===== config.mk =====
export PLATFORM = ihp-sg13g2
export DESIGN_NAME = bus_cycle_ctrl
export DESIGN_NICKNAME = d
export VERILOG_FILES = /design/src/rtl/bus_ctrl_pkg.sv /design/src/rtl/bus_region_pick.sv /design/src/rtl/bus_cycle_ctrl.sv
export SDC_FILE = /design/constraint.sdc
export NUM_CORES = 1
export LEC_CHECK = 0
export ABC_CLOCK_PERIOD_IN_PS = 1010
export BUFFER_PORTS_ARGS = -buffer_cell sg13g2_buf_2
export CAP_MARGIN = 20
export CORE_AREA = 22 22 85 88
export DETAILED_ROUTE_END_ITERATION = 7
export DIE_AREA = 0 0 107 110
export SETUP_SLACK_MARGIN = 0.4
export SLEW_MARGIN = 20
export SYNTH_ARGS = -nofsm -noshare
export SYNTH_HDL_FRONTEND = slang
export SYNTH_SLANG_ARGS = --single-unit

===== constraint.sdc =====
create_clock -name clk -period 1.01 [get_ports clk]
set_clock_uncertainty 0.15 [all_clocks]
set_input_delay 0 -clock clk [delete_from_list [all_inputs] [get_ports clk]]
set_output_delay 0 -clock clk [all_outputs]
set_load 0.01 [all_outputs]

===== src/rtl/bus_ctrl_pkg.sv =====
// bus_ctrl_pkg: shared definitions for the processor-side bus cycle controller.
//   - bus_state_e  : bus cycle state encoding (IDLE, T1, TW, T2)
//   - DEF_WS_WIDTH : default width of one per-region wait-state field
package bus_ctrl_pkg;

  localparam int DEF_WS_WIDTH = 4;

  typedef enum logic [1:0] {
    IDLE = 2'd0,
    T1   = 2'd1,
    TW   = 2'd2,
    T2   = 2'd3
  } bus_state_e;

endpackage


===== src/rtl/bus_region_pick.sv =====
// bus_region_pick: combinational region selection for a new bus cycle.
// Picks the lowest set bit of the decoder output as a one-hot select and
// muxes out that region's wait-state field and ext-ready mask bit.
// Ports:
//   region_sel [NUM_REGIONS]          in  : decoder output (may be multi-hot or zero)
//   ws_cfg     [NUM_REGIONS*WS_WIDTH] in  : per-region wait states, region i at [i*WS_WIDTH +: WS_WIDTH]
//   onehot     [NUM_REGIONS]          out : lowest set bit of region_sel, zero when none set
//   ws         [WS_WIDTH]             out : wait states of the picked region, zero when none set
//   ext_need                          out : picked region also waits for ext_rdy
//   hit                               out : at least one region selected
module bus_region_pick
  import bus_ctrl_pkg::*;
#(
  parameter int                     NUM_REGIONS  = 4,
  parameter int                     WS_WIDTH     = DEF_WS_WIDTH,
  parameter logic [NUM_REGIONS-1:0] EXT_RDY_MASK = {NUM_REGIONS{1'b0}}
) (
  input  logic [NUM_REGIONS-1:0]          region_sel,
  input  logic [NUM_REGIONS*WS_WIDTH-1:0] ws_cfg,
  output logic [NUM_REGIONS-1:0]          onehot,
  output logic [WS_WIDTH-1:0]             ws,
  output logic                            ext_need,
  output logic                            hit
);

  logic found_s;

  // Priority select: the first set bit scanning upward from region 0 wins.
  always_comb begin
    onehot   = {NUM_REGIONS{1'b0}};
    ws       = {WS_WIDTH{1'b0}};
    ext_need = 1'b0;
    found_s  = 1'b0;
    for (int i = 0; i < NUM_REGIONS; i++) begin
      if (region_sel[i] && !found_s) begin
        onehot[i] = 1'b1;
        ws        = ws_cfg[i*WS_WIDTH +: WS_WIDTH];
        ext_need  = EXT_RDY_MASK[i];
        found_s   = 1'b1;
      end else begin
        found_s   = found_s;
      end
    end
  end

  assign hit = |region_sel;

endmodule


===== src/rtl/bus_cycle_ctrl.sv =====
// bus_cycle_ctrl: processor-side bus cycle controller for the bridge.
// Accepts a CPU address strobe, latches region select and read/write,
// inserts per-region wait states, optionally waits for ext_rdy, and ends
// every cycle with a one-cycle active-low _ready.
// Optional build macro: BUS_CTRL_TIMEOUT_EN -- bounds ext_rdy waits to
// TIMEOUT_CYCLES wait cycles and flags bus_err when the bound expires.
// Ports:
//   clk, _rst (async, active low)
//   _ads, w_r, region_sel, ws_cfg, ext_rdy : CPU strobe / qualifiers / config / device ready
//   _ready      : cycle termination, active low, low in T2
//   bce, oe, we : buffer enable, read output enable, write strobe
//   cs          : registered one-hot chip select
//   unmapped    : one-cycle pulse in T1 when no region was selected
//   bus_err     : one-cycle pulse in T2 after an ext_rdy timeout
// All outputs decode registers only; no input reaches an output combinationally.
module bus_cycle_ctrl
  import bus_ctrl_pkg::*;
#(
  parameter int                     NUM_REGIONS    = 4,
  parameter int                     WS_WIDTH       = DEF_WS_WIDTH,
  parameter logic [NUM_REGIONS-1:0] EXT_RDY_MASK   = {NUM_REGIONS{1'b0}},
  parameter int                     TIMEOUT_CYCLES = 64
) (
  input  logic                            clk,
  input  logic                            _rst,
  input  logic                            _ads,
  input  logic                            w_r,
  input  logic [NUM_REGIONS-1:0]          region_sel,
  input  logic [NUM_REGIONS*WS_WIDTH-1:0] ws_cfg,
  input  logic                            ext_rdy,
  output logic                            _ready,
  output logic                            bce,
  output logic                            oe,
  output logic                            we,
  output logic [NUM_REGIONS-1:0]          cs,
  output logic                            unmapped,
  output logic                            bus_err
);

  bus_state_e             state_r, state_n;
  logic [WS_WIDTH-1:0]    cnt_r, cnt_n;
  logic                   write_r, write_n;
  logic [NUM_REGIONS-1:0] cs_r, cs_n;
  logic                   ext_need_r, ext_need_n;
  logic                   unmapped_r, unmapped_n;

  logic [NUM_REGIONS-1:0] pick_onehot_s;
  logic [WS_WIDTH-1:0]    pick_ws_s;
  logic                   pick_ext_s;
  logic                   pick_hit_s;
  logic                   ext_ok_s;

`ifdef BUS_CTRL_TIMEOUT_EN
  localparam int TMO_W = $clog2(TIMEOUT_CYCLES + 1);
  logic [TMO_W-1:0] tmo_r, tmo_n;
  logic             bus_err_r, bus_err_n;
`endif

  bus_region_pick #(
    .NUM_REGIONS  (NUM_REGIONS),
    .WS_WIDTH     (WS_WIDTH),
    .EXT_RDY_MASK (EXT_RDY_MASK)
  ) u_pick (
    .region_sel (region_sel),
    .ws_cfg     (ws_cfg),
    .onehot     (pick_onehot_s),
    .ws         (pick_ws_s),
    .ext_need   (pick_ext_s),
    .hit        (pick_hit_s)
  );

  // Unmasked regions (and unmapped cycles) never wait on the device.
  assign ext_ok_s = !ext_need_r || ext_rdy;

  // Next-state and next-value logic for the bus cycle FSM.
  always_comb begin
    state_n    = state_r;
    cnt_n      = cnt_r;
    write_n    = write_r;
    cs_n       = cs_r;
    ext_need_n = ext_need_r;
    unmapped_n = 1'b0;
`ifdef BUS_CTRL_TIMEOUT_EN
    tmo_n      = tmo_r;
    bus_err_n  = 1'b0;
`endif
    case (state_r)
      // The strobe is honoured only here; T2 with _ads low chains directly into T1.
      IDLE, T2: begin
        if (!_ads) begin
          state_n    = T1;
          write_n    = w_r;
          cs_n       = pick_onehot_s;
          cnt_n      = pick_ws_s;
          ext_need_n = pick_ext_s;
          unmapped_n = !pick_hit_s;
`ifdef BUS_CTRL_TIMEOUT_EN
          tmo_n      = {TMO_W{1'b0}};
`endif
        end else begin
          state_n    = IDLE;
          write_n    = 1'b0;
          cs_n       = {NUM_REGIONS{1'b0}};
          cnt_n      = {WS_WIDTH{1'b0}};
          ext_need_n = 1'b0;
        end
      end
      // The first decrement happens on leaving T1 so that W wait states
      // put _ready low W+1 edges after T1 is entered.
      T1: begin
        if ((cnt_r == {WS_WIDTH{1'b0}}) && ext_ok_s) begin
          state_n = T2;
        end else begin
          state_n = TW;
          if (cnt_r != {WS_WIDTH{1'b0}}) begin
            cnt_n = cnt_r - WS_WIDTH'(1'b1);
          end else begin
            cnt_n = cnt_r;
          end
        end
      end
      // ext_rdy is looked at only once the programmed wait states are spent.
      TW: begin
        if (cnt_r != {WS_WIDTH{1'b0}}) begin
          cnt_n = cnt_r - WS_WIDTH'(1'b1);
        end else if (ext_ok_s) begin
          state_n = T2;
        end else begin
`ifdef BUS_CTRL_TIMEOUT_EN
          if (tmo_r == TMO_W'(TIMEOUT_CYCLES - 1)) begin
            state_n   = T2;
            bus_err_n = 1'b1;
          end else begin
            tmo_n     = tmo_r + TMO_W'(1'b1);
          end
`else
          state_n = TW;
`endif
        end
      end
      default: begin
        state_n = IDLE;
      end
    endcase
  end

  // State and cycle-attribute registers.
  always_ff @(posedge clk or negedge _rst) begin
    if (!_rst) begin
      state_r    <= IDLE;
      cnt_r      <= {WS_WIDTH{1'b0}};
      write_r    <= 1'b0;
      cs_r       <= {NUM_REGIONS{1'b0}};
      ext_need_r <= 1'b0;
      unmapped_r <= 1'b0;
    end else begin
      state_r    <= state_n;
      cnt_r      <= cnt_n;
      write_r    <= write_n;
      cs_r       <= cs_n;
      ext_need_r <= ext_need_n;
      unmapped_r <= unmapped_n;
    end
  end

`ifdef BUS_CTRL_TIMEOUT_EN
  // Timeout counter and its error pulse.
  always_ff @(posedge clk or negedge _rst) begin
    if (!_rst) begin
      tmo_r     <= {TMO_W{1'b0}};
      bus_err_r <= 1'b0;
    end else begin
      tmo_r     <= tmo_n;
      bus_err_r <= bus_err_n;
    end
  end

  assign bus_err = bus_err_r;
`else
  // TIMEOUT_CYCLES is non-negative, so this is constant 0.
  assign bus_err = (TIMEOUT_CYCLES < 0);
`endif

  // An unmapped cycle has cs_r == 0, which keeps oe/we low for it.
  assign _ready   = (state_r != T2);
  assign bce      = (state_r != IDLE);
  assign oe       = !write_r && (|cs_r) && ((state_r == TW) || (state_r == T2));
  assign we       =  write_r && (|cs_r) && ((state_r == TW) || (state_r == T2));
  assign cs       = cs_r;
  assign unmapped = unmapped_r;

endmodule


After elaboration in Yosys (flattened, before gate mapping)
Index checks and enable logic that the tools add are counted.
W data, S select, Z words.

cells by class
  multiplexer cells = 22
  reduce and logical (&&, ||, !) cells = 20
  add/subtract/negate cells = 1
  eq/ne operators = 6

operator list
  operator               count
  $mux W4                8
  $pmux W4 S3            1
  $mux W1                11
  $reduce_or A4 Y1       2
  $logic_and A1 B1 Y1    7
  $ne A2 B2 Y1 const B   3
  $pmux W2 S3            1
  $logic_not A1 Y1       5
  $eq A2 B2 Y1 const B   2
  $logic_not A4 Y1       1
  $reduce_bool A4 Y1     1
  $sub A4 B1 Y4 const B  1
  $eq A2 B1 Y1 const B   1
  $logic_not A2 Y1       1
  $mux W2                1
  $reduce_bool A2 Y1     1
  $reduce_or A2 Y1       1
  $logic_or A1 B1 Y1     1

storage, ports and cells
  flip-flop bits (word level) = 12
  output and inout bits = 10

Longest topological paths before layout
Gate-level depths: netlist (run 1).

  word-level depth = 12
  depth in mapped cells = 5
  gate-level depth less buffers = 4

Modules after synthesis
Synthesis (run 1) repeated with hierarchy kept, for this count alone.

second synthesis, totals
  cell total of the unflattened synthesis = 97
  area, all modules = 1,447.7 um^2

modules (own cells, without submodules)
  module           instances  seq. area each (um^2)  cells an instance  area each (um^2)
  bus_cycle_ctrl   1          636.9                  66                 1,124.9
  bus_region_pick  1          0.0                    31                 322.8

Worst setup path before layout (run 1)
Ideal clock, no wire load.

  path kind = flip-flop to flip-flop
  start = register state_r[1]
  end = register cnt_r[2]
  stages on the path, launching flop included = 5
  slack = 0.090 ns
  clock period less this slack = 0.920 ns
  data arrival time = 0.653 ns
  buffers on the path = 1
  cell sequence = dfrbpq_1 > xor2_1 > buf_4 > nor4_1 > a21o_1

between the ends
  cells in the longest elaborated chain, start to end = 3

ends and longest elaborated chain
  element                                                  RTL line               text
  from (decl)                                              bus_cycle_ctrl.sv:40   bus_state_e state_r, state_n;
  from (signal assigned)                                   bus_cycle_ctrl.sv:157  state_r <= state_n;
  $eq A2 B2 Y1 / $logic_not A2 Y1 (equally long branches)  bus_cycle_ctrl.sv:87   case (state_r)
  $reduce_or A2 Y1                                         bus_cycle_ctrl.sv:87
  $pmux W4 S3                                              bus_cycle_ctrl.sv:87
  to (signal assigned)                                     bus_cycle_ctrl.sv:151  cnt_r <= {WS_WIDTH{1'b0}};
  to (signal assigned)                                     bus_cycle_ctrl.sv:158  cnt_r <= cnt_n;
  to (decl)                                                bus_cycle_ctrl.sv:41   logic [WS_WIDTH-1:0] cnt_r, cnt_n;

Several ways; a longest one is shown, not always the timed one.
A chain may end at the register's enable or synchronous reset.

Worst setup path after layout (run 1)
  start = register state_r[0]
  end = register cs_r[2] (netlist: cs[2])

between the ends
  cells in the longest elaborated chain, start to end = 2

ends and longest elaborated chain
  element                                                  RTL line               text
  $eq A2 B2 Y1 / $logic_not A2 Y1 (equally long branches)  bus_cycle_ctrl.sv:87
  $reduce_or A2 Y1 (*)                                     bus_cycle_ctrl.sv:87
  to (signal assigned)                                     bus_cycle_ctrl.sv:153  cs_r <= {NUM_REGIONS{1'b0}};
  to (signal assigned)                                     bus_cycle_ctrl.sv:160  cs_r <= cs_n;
  to (decl)                                                bus_cycle_ctrl.sv:43   logic [NUM_REGIONS-1:0] cs_r, cs_n;

Mark *: on every way between the ends. The rest lies on a longest branch, timed or not.

==> results of run 1 <==
-- cell type report --
| type | count | area (sq um) |
|---|---|---|
| inverters | 2 | 10.9 |
| clock buffers | 3 | 27.2 |
| tie cells | 1 | 7.26 |
| fillers | 260 | 2160 |
| multi-input cells | 59 | 640 |
| flip-flops and latches | 12 | 599 |
| repair buffers | 49 | 593 |
-- per-stage QoR --
stage	total power, uW	area [sq um]	util [%]	hold slack, ps	worst slack, ps
after floorplan	1460	1260	-	-53.0	102
after CTS	2300	1810	44.8	-140	19.3
final	2470	1880	46.5	-137	4.81
after detailed placement	1830	1600	39.7	41.7	-9.98
after global routing	2600	1880	46.5	-145	-39.0
after global placement	1790	1600	39.7	35.0	20.0
-- worst reg2reg max path: stages (launching register included) --
cell	delay, ps
dfrbpq_2	200
xor2_1	180
buf_2	160
buf_8	90
a22oi_1	60
inv_1	50
-- cell families (layout without fill, tap and decap cells) --
logic type	count (synthesis)	after routing	share of synthesized area [%]
flip-flops	12	12	48.1
XOR/XNOR	1	1	1.19
AND/OR/NAND/NOR	37	37	26.6
buffers and inverters	7	54	4.75
AO/OA/AOI/OAI	21	21	18.7
other	1	1	0.594
-- repair_timing --
action                                  in CTS  in global routing
pin swaps                                    3                  5
hold endpoints to repair                    13                 13
resized for setup                           20                  8
endpoints found under the setup margin      20                 21
setup buffers                                4                  2
-- path summary, 6_finish.rpt --
| check | startpoint | end | slack (ps) |
|---|---|---|---|
| setup / recovery | state_r[0] | cs[2] | 5 |
| hold / removal | w_r | write_r | -140 |
| setup reg to reg | state_r[0] | cs[2] | 5 |
| hold reg to reg | write_r | write_r | 170 |
| max in group asynchronous | _rst | unmapped | 620 |
| min in group asynchronous | _rst | cnt_r[2] | -110 |
-- registers in the layout, summed over array words and instances, names as in the netlist --
| signal | flops |
|---|---|
| cs | 4 |
| state_r | 2 |
| cnt_r | 4 |
| unmapped | 1 |
| write_r | 1 |
-- layer usage --
layer | vias up | GRT usage [%] | wire length, microns
Metal5 | - | 0 | 0
Metal2 | 296 | 10.5 | 1860
Metal1 | 381 | - | -
Metal4 | 0 | 0 | 49
Metal3 | 10 | 6.08 | 1440
-- power by group through the flow --
stage          Clock (uW)  Sequential [uW]  Combinational [uW]
2_1_floorplan           0              990                 473
6_report              150              993                1320
3_3_place_gp            0              988                 805
3_5_place_dp            0              994                 832
5_1_grt               174             1010                1420
4_1_cts               158              989                1150
-- cell usage in the layout (no fill, tap or decap) --
cell,count
buf_8,11
nand2_1,6
nor3_1,3
nor2_2,1
nor2_1,2
nand3_1,1
buf_2,35
o21ai_1,11
xor2_1,1
nor2b_1,1
buf_1,6
nor2b_2,2
tielo,1
and2_1,2
dfrbpq_1,6
a221oi_1,4
a21oi_1,1
inv_1,2
nand2_2,2
a22oi_1,1
nor4_2,5
dfrbpq_2,6
a21o_1,4
or2_1,3
nand2b_1,9
==> impl_metrics.json, run 1 <==
{
  "status": "finished with violations",
  "violations": "hold timing",
  "grt_pass1_wl_mm": 4.96,
  "finalHoldViolations": 12,
  "io_buffers": 32,
  "wl_mm": 3.35,
  "internal-power_uw": 1790,
  "final_cells": 126,
  "peakVddDrop_mv": 8.03,
  "syn_avg_cell_area_sq_um": 15.5,
  "rows": 17,
  "initial_core_util_pct": 30.2,
  "fin_hold_ws_ps": -137,
  "grt_usage_pct": 4.03,
  "startpoint_type": "register",
  "worst-path-buf-inv": 3,
  "die-area_sq_um": 11800,
  "finalCriticalPeriod_ps": 1010,
  "drv_fanout": 0,
  "cts_buffers": 3,
  "ant_nets": 0,
  "cp_cell_sequence": "xor2_1 -> buf_2 -> buf_8 -> a22oi_1 -> inv_1",
  "slowest_delay_ps": 200,
  "grt_pass1_vias": 760,
  "cp_max_fo": 5,
  "clockPowerShare_pct": 6.1,
  "wl_per_cell_microns": 26.6,
  "power_frac_seq_pct": 40.3,
  "crit_slowest_cell": "dfrbpq_2",
  "first_pass_iters": 4,
  "slew_violations": 0,
  "worst_pin_slew_ps": 188,
  "syn_nets": 104,
  "cts_sinks": 12,
  "rsz0062_at_grt": "yes",
  "die_x_microns": 107,
  "max_freq_mhz": 995,
  "tap_cells": 0,
  "viasPerCell": 5.45,
  "critical_path.top_delay_family": "buffers and inverters",
  "holdPathStages": 3,
  "antenna_cells": 0,
  "grt_max_degree": 9,
  "setup_tns_ps": 0,
  "synth-seq-cells": 12,
  "drc_errors": 0,
  "die_h_microns": 110,
  "synth.top_cells.by_count": "dfrbpq_1 (12), o21ai_1 (11), nand2b_1 (9)",
  "synthToLayoutAreaGrowth_pct": 53.8,
  "power_leakage_uw": 0.147,
  "comb_power_share_pct": 53.6,
  "dpl.cell_count": 117,
  "clock_path_buffers": 2,
  "p_sw_share_pct": 27.5,
  "ys.flop_type": "dfrbpq_1",
  "ios": 35,
  "synth_area_sq_um": 1220,
  "synth_area_leaders": "dfrbpq_1 (48%), o21ai_1 (8.2%), nand2b_1 (6.7%)",
  "finalCritPeriodShare_pct": 99.5,
  "place_congestion": 0.545,
  "cellPowerDensity_nw_per_um2": 1310,
  "vias": 687,
  "path_clk_slew_ps": 70,
  "htreeDepth": 1,
  "yosys.area.top_type_share_pct": 48.1,
  "fin_nets": 153,
  "hpwl_mm": 2.71,
  "grt_antenna_before_repair": 0,
  "cts_tree": "done",
  "synthDistinctLibCells": 21,
  "synthMostInstantiatedCell": "dfrbpq_1",
  "end_kind": "register",
  "worstSkewPairLatency_ps": 170,
  "netSwitchingPower_uw": 677,
  "max_slew_margin_pct": 92.5,
  "yosysSeqAreaShare_pct": 48.1,
  "cp_data_required_time_ps": 910,
  "worstPathArrival_ps": 910,
  "synth_top_cell_by_area": "dfrbpq_1",
  "path_class": "register to register",
  "core_sq_um": 4040,
  "grt_overflow": 0,
  "drt_iter0_markers": 31,
  "ys_warn_count": 1,
  "syn_inst": 79,
  "cts-root-buf": "buf_2",
  "hold_class": "input port to register",
  "layout-drive-gt1-share_pct": 49.2,
  "rr_worst_depth": 5,
  "finalSetupViolCount": 0,
  "cp.depth": 5,
  "maxCapViolations": 0
}
Note: power is estimated with default switching activity, not from simulation.
==> run 2: changes to the inputs <==
--- a/config.mk
+++ b/config.mk
@@ -6,13 +6,14 @@
 export NUM_CORES = 1
 export LEC_CHECK = 0
 export ABC_CLOCK_PERIOD_IN_PS = 1010
-export BUFFER_PORTS_ARGS = -buffer_cell sg13g2_buf_2
 export CAP_MARGIN = 20
 export CORE_AREA = 22 22 85 88
 export DETAILED_ROUTE_END_ITERATION = 7
 export DIE_AREA = 0 0 107 110
+export DONT_BUFFER_PORTS = 1
 export SETUP_SLACK_MARGIN = 0.4
 export SLEW_MARGIN = 20
 export SYNTH_ARGS = -nofsm -noshare
 export SYNTH_HDL_FRONTEND = slang
+export SYNTH_HIERARCHICAL = 1
 export SYNTH_SLANG_ARGS = --single-unit
==> run 2 against run 1 <==
Against the previous run:
- the run still ends with hold timing unresolved
- final area shrank 14%
- routed wire length shrank 15%
- utilization shrank 6.7 points
- maximum frequency grew 8.8%
- non-clock buffer count shrank 39
- synthesized cell count grew 23%
- clock power grew 13%
- critical path type unchanged
- highest routed layer unchanged
==> impl_metrics.json, run 2 <==
{
  "slowest_delay_ps": 210,
  "place_congestion": 0.605,
  "ant_nets": 0,
  "synthToLayoutAreaGrowth_pct": 10.9,
  "initial_core_util_pct": 35.8,
  "cts_tree": "done",
  "hold_class": "input port to register",
  "drv_fanout": 0,
  "comb_power_share_pct": 44.0,
  "yosysSeqAreaShare_pct": 44.0,
  "grt_pass1_vias": 679,
  "die_h_microns": 110,
  "max_slew_margin_pct": 92.1,
  "rr_worst_depth": 5,
  "die-area_sq_um": 11800,
  "ios": 35,
  "yosys.area.top_type_share_pct": 44.0,
  "peakVddDrop_mv": 7.73,
  "antenna_cells": 0,
  "cp_data_required_time_ps": 930,
  "htreeDepth": 1,
  "worstHoldStart": "_ads",
  "netSwitchingPower_uw": 617,
  "p_sw_share_pct": 27.3,
  "cp_cell_sequence": "xor2_1 -> buf_2 -> buf_8 -> nand2b_1 -> o21ai_1",
  "finalCritPeriodShare_pct": 91.5,
  "syn_nets": 122,
  "worstReg2RegStart": "state_r[0]",
  "ys.flop_type": "dfrbpq_1",
  "path_clk_slew_ps": 70,
  "utilization_pct": 39.7,
  "clock_path_buffers": 2,
  "setup_tns_ps": 0,
  "cts-root-buf": "buf_2",
  "finalCriticalPeriod_ps": 924,
  "syn_avg_cell_area_sq_um": 14.9,
  "synth_area_sq_um": 1450,
  "worstSkewPairLatency_ps": 170,
  "worstPathArrival_ps": 840,
  "finalSetupViolCount": 0,
  "slew_violations": 0,
  "hpwl_mm": 2.29,
  "grt_max_degree": 14,
  "max_freq_mhz": 1080,
  "first_pass_iters": 4,
  "syn_inst": 97,
  "finalHoldViolations": 24,
  "rows": 17,
  "grt_usage_pct": 3.66,
  "synthDistinctLibCells": 26,
  "drc_errors": 0,
  "synth_area_leaders": "dfrbpq_1 (44%), nand2b_1 (6.9%), o21ai_1 (6.9%)",
  "cts_sinks": 13,
  "maxCapViolations": 0,
  "internal-power_uw": 1640,
  "clockPowerShare_pct": 7.5,
  "synth.top_cells.by_count": "dfrbpq_1 (13), nand2b_1 (11), o21ai_1 (11)",
  "synth_top_cell_by_area": "dfrbpq_1",
  "power_frac_seq_pct": 48.5,
  "drt_iter0_markers": 55,
  "rsz0062_at_grt": "yes",
  "crit_slowest_cell": "dfrbpq_2",
  "die_x_microns": 107,
  "startpoint_type": "register",
  "fin_nets": 129,
  "power_leakage_uw": 0.158,
  "tap_cells": 0,
  "worst_pin_slew_ps": 198,
  "grt_overflow": 0,
  "io_buffers": 0,
  "synth-seq-cells": 13,
  "core_sq_um": 4040,
  "end_kind": "register",
  "path_class": "register to register",
  "cellPowerDensity_nw_per_um2": 1410,
  "viasPerCell": 5.93,
  "grt_antenna_before_repair": 0,
  "violations": "hold timing",
  "cts_buffers": 3,
  "ys_warn_count": 4,
  "holdBufCountCts": 1,
  "wl_per_cell_microns": 27.5,
  "wl_mm": 2.83,
  "layout_common_cells": "nand2b_1 (11), o21ai_1 (11), dfrbpq_1 (9), inv_1 (8), nand2_2 (6)",
  "layout-drive-gt1-share_pct": 22.3,
  "grt_pass1_wl_mm": 4.62,
  "status": "finished with violations",
  "holdPathStages": 1,
  "vias": 611,
  "fin_hold_ws_ps": -281,
  "crit_start": "state_r[0]",
  "cp_max_fo": 6,
  "synthMostInstantiatedCell": "dfrbpq_1"
}
run 2: cell types whose count changed in the layout (fill, tap and decap cells not counted), moves of 5 or more:
cell	delta
buf_2	-30
buf_8	-9
inv_1	+6
nand2_1	-5
run 2: cell families (layout without fill, tap and decap cells):
group	after synthesis	after routing	synth area share [%]
DFF	13	13	44.0
AOI/OAI and AO/OA	23	23	15.9
and+or+nand+nor	40	40	26.1
other	2	2	1.00
buffers and inverters	15	21	8.52
muxes	2	2	2.51
xor gates and xnor gates	2	2	2.01
run 2: worst max-delay path, delay by kind of cell (launching register included):
kind	cells	cell delay, ps
AOI/OAI and AO/OA	1	40
buffers and inverters	2	230
and+or+nand+nor	1	70
xor gates and xnor gates	1	120
DFF	1	210
run 2: path summary, 6_finish.rpt:
path | endpoint | slack, ps
hold / removal | unmapped | -280
hold reg to reg | ext_need_r | 160
setup reg to reg | cnt_r[0] | 90
min in group asynchronous | state_r[0] | -230
max in group asynchronous | cnt_r[1] | 920
setup / recovery | cnt_r[0] | 90
run 2: per-stage QoR:
step                      power, uW  cell area [sq um]  worst slack (ps)  std cells
after global placement         1760               1430              83.7         93
after global routing           2400               1610              40.3        103
after detailed placement       1780               1430              61.4         93
after CTS                      2210               1590              80.6        103
after floorplan                1560               1460               103         97
final                          2260               1610              85.8        103
run 2: layout make-up:
type                            instances  area [sq um]
Sequential cell                        13           644
Inverter                                7          38.1
Multi-Input combinational cell         67           713
Timing Repair Buffer                   10           163
Clock inverter                          1          5.44
Fill cell                             266          2430
Clock buffer                            3          27.2
Tie cell                                2          14.5
run 2: timing repair:
action,in CTS,in global routing
hold endpoints to repair,24,24
gates resized for setup,13,3
pin swaps,4,2
setup buffers,5,0
endpoints found under the setup margin,17,21
run 2: routing by layer:
layer	vias up	global-route usage, %	wire, microns
Metal5	-	0	0
Metal4	0	0	28
Metal3	6	6.56	1460
Metal2	264	8.21	1350
Metal1	341	-	-
run 2: power by group through the flow:
stage	clock (uW)	combinational (uW)	sequential [uW]
6_report	169	994	1100
4_1_cts	177	935	1090
3_3_place_gp	0	662	1100
5_1_grt	197	1090	1110
2_1_floorplan	0	489	1070
3_5_place_dp	0	678	1100
==> run 3: changes to the inputs <==
--- a/config.mk
+++ b/config.mk
@@ -7,10 +7,11 @@
 export LEC_CHECK = 0
 export ABC_CLOCK_PERIOD_IN_PS = 1010
 export CAP_MARGIN = 20
-export CORE_AREA = 22 22 85 88
+export CORE_AREA = 18 18 81 84
 export DETAILED_ROUTE_END_ITERATION = 7
-export DIE_AREA = 0 0 107 110
+export DIE_AREA = 0 0 99 102
 export DONT_BUFFER_PORTS = 1
+export PLACE_DENSITY = 0.57
 export SETUP_SLACK_MARGIN = 0.4
 export SLEW_MARGIN = 20
 export SYNTH_ARGS = -nofsm -noshare
==> run 3 against run 2 <==
Against the previous run:
- the flow still finishes with violations (hold timing)
- final area shrank 4.4%
- clock power shrank 5%
- worst setup slack lost 18 ps
- maximum frequency shrank 1.9%
- critical path depth shrank 1
- non-clock buffer count shrank 1
- final cell count shrank 0.97%
- combinational power shrank 26%
- die area shrank 14%
- register-to-register slack lost 20 ps
- utilization shrank 1.5 points
==> impl_metrics.json, run 3 (synthesis gave the netlist of run 2 again) <==
{
  "status": "finished with violations",
  "violations": "hold timing",
  "r2r_end": "cnt_r[1]",
  "die_x_microns": 99,
  "wl_per_cell_microns": 25.0,
  "finalSetupViolCount": 0,
  "first_pass_iters": 4,
  "ant_nets": 0,
  "end_kind": "register",
  "layout-drive-gt1-share_pct": 18.6,
  "finalCriticalPeriod_ps": 942,
  "fin_nets": 128,
  "grt_max_degree": 14,
  "cp_max_fo": 8,
  "worst-r2r-setup-slack_ps": 70,
  "fin_hold_ws_ps": -268,
  "antenna_cells": 0,
  "finalCritPeriodShare_pct": 93.3,
  "hold_class": "input port to register",
  "worstPathArrival_ps": 840,
  "grt_pass1_wl_mm": 4.07,
  "synthToLayoutAreaGrowth_pct": 6.01,
  "power_leakage_uw": 0.158,
  "cp_data_required_time_ps": 900,
  "cts_tree": "done",
  "cellPowerDensity_nw_per_um2": 1290,
  "viasPerCell": 6.15,
  "die_h_microns": 102,
  "initial_core_util_pct": 36.1,
  "vias": 627,
  "rows": 17,
  "path_clk_slew_ps": 70,
  "htreeDepth": 1,
  "worst_hold_path.endpoint": "unmapped",
  "max_slew_margin_pct": 93.2,
  "worstSkewPairLatency_ps": 170,
  "slew_violations": 0,
  "startpoint_type": "register",
  "io_buffers": 0,
  "holdBufCountCts": 1,
  "drc_errors": 0,
  "worstReg2RegStart": "state_r[1]",
  "drv_fanout": 0,
  "utilization_pct": 38.3,
  "fin_area_sq_um": 1530,
  "setup_tns_ps": 0,
  "core_sq_um": 4010,
  "ios": 35,
  "tap_cells": 0,
  "grt_usage_pct": 3.68,
  "grt_pass1_vias": 683,
  "worst_pin_slew_ps": 171,
  "holdPathStages": 1,
  "cts_sinks": 13,
  "grt_antenna_before_repair": 0,
  "cts-root-buf": "buf_2",
  "die-area_sq_um": 10100,
  "finalHoldViolations": 24,
  "wl_mm": 2.55,
  "place_congestion": 0.578,
  "place_area_sq_um": 1420,
  "path_class": "register to register",
  "clock_path_buffers": 2,
  "maxCapViolations": 0,
  "grt_overflow": 0,
  "drt_iter0_markers": 30,
  "cts_buffers": 3,
  "layout_common_cells": "nand2b_1 (11), o21ai_1 (11), dfrbpq_1 (9), inv_1 (8), buf_2 (6)",
  "max_freq_mhz": 1060,
  "peakVddDrop_mv": 7.14,
  "worstHoldStart": "_ads",
  "rr_worst_depth": 4,
  "rsz0062_at_grt": "yes"
}
run 3: how the worst max path moves through the flow:
| stage | from | to | cells after the start |
|---|---|---|---|
| floorplan | state_r[1] | cnt_r[2] | 3 |
| global placement | state_r[1] | cnt_r[1] | 4 |
| detailed placement | state_r[0] | cnt_r[1] | 4 |
| CTS | state_r[1] | cnt_r[1] | 4 |
| global route | state_r[0] | cnt_r[0] | 4 |
| finish | state_r[1] | cnt_r[1] | 4 |
run 3: report_power, final:
part / total, uW / internal (uW) / switching (uW)
Combinational: 734 / 386 / 347
Clock: 161 / 62.6 / 97.8
Sequential: 1090 / 981 / 109
run 3: worst max-delay path, stage by stage, from the launching register on:
cell and delay, ps:
dfrbpq_2 210, xor2_1 140, buf_2 150, o21ai_1 80
o21ai_1 90
run 3: cell type report:
cell class	count	area, sq um
clock buffer	3	27.2
clock inverter	1	5.44
fill	264	2470
inverter	7	38.1
multi-input combinational	67	709
sequential	13	644
tie	2	14.5
timing repair buffer	9	96.2
run 3: metal layers:
layer	vias up	global-route usage, %	wire [microns]
Metal4	0	0	35
Metal5	-	0	0
Metal2	281	7.99	1140
Metal3	8	6.80	1370
Metal1	338	-	-
run 3: what timing repair did:
item	in CTS	in global routing
hold endpoints to repair	24	24
pin swaps	2	4
endpoints found under the setup margin	17	17
resized for setup	4	5
setup buffers	3	1
cloned	0	0
run 3: metrics by stage:
step / worst slack (ps) / cells / total power (uW)
after floorplan: 103 / 97 / 1560
after global placement: 81.4 / 93 / 1740
after detailed placement: 69.3 / 93 / 1740
after CTS: 62.4 / 101 / 1960
after global routing: 6.55 / 102 / 2090
final: 67.9 / 102 / 1980
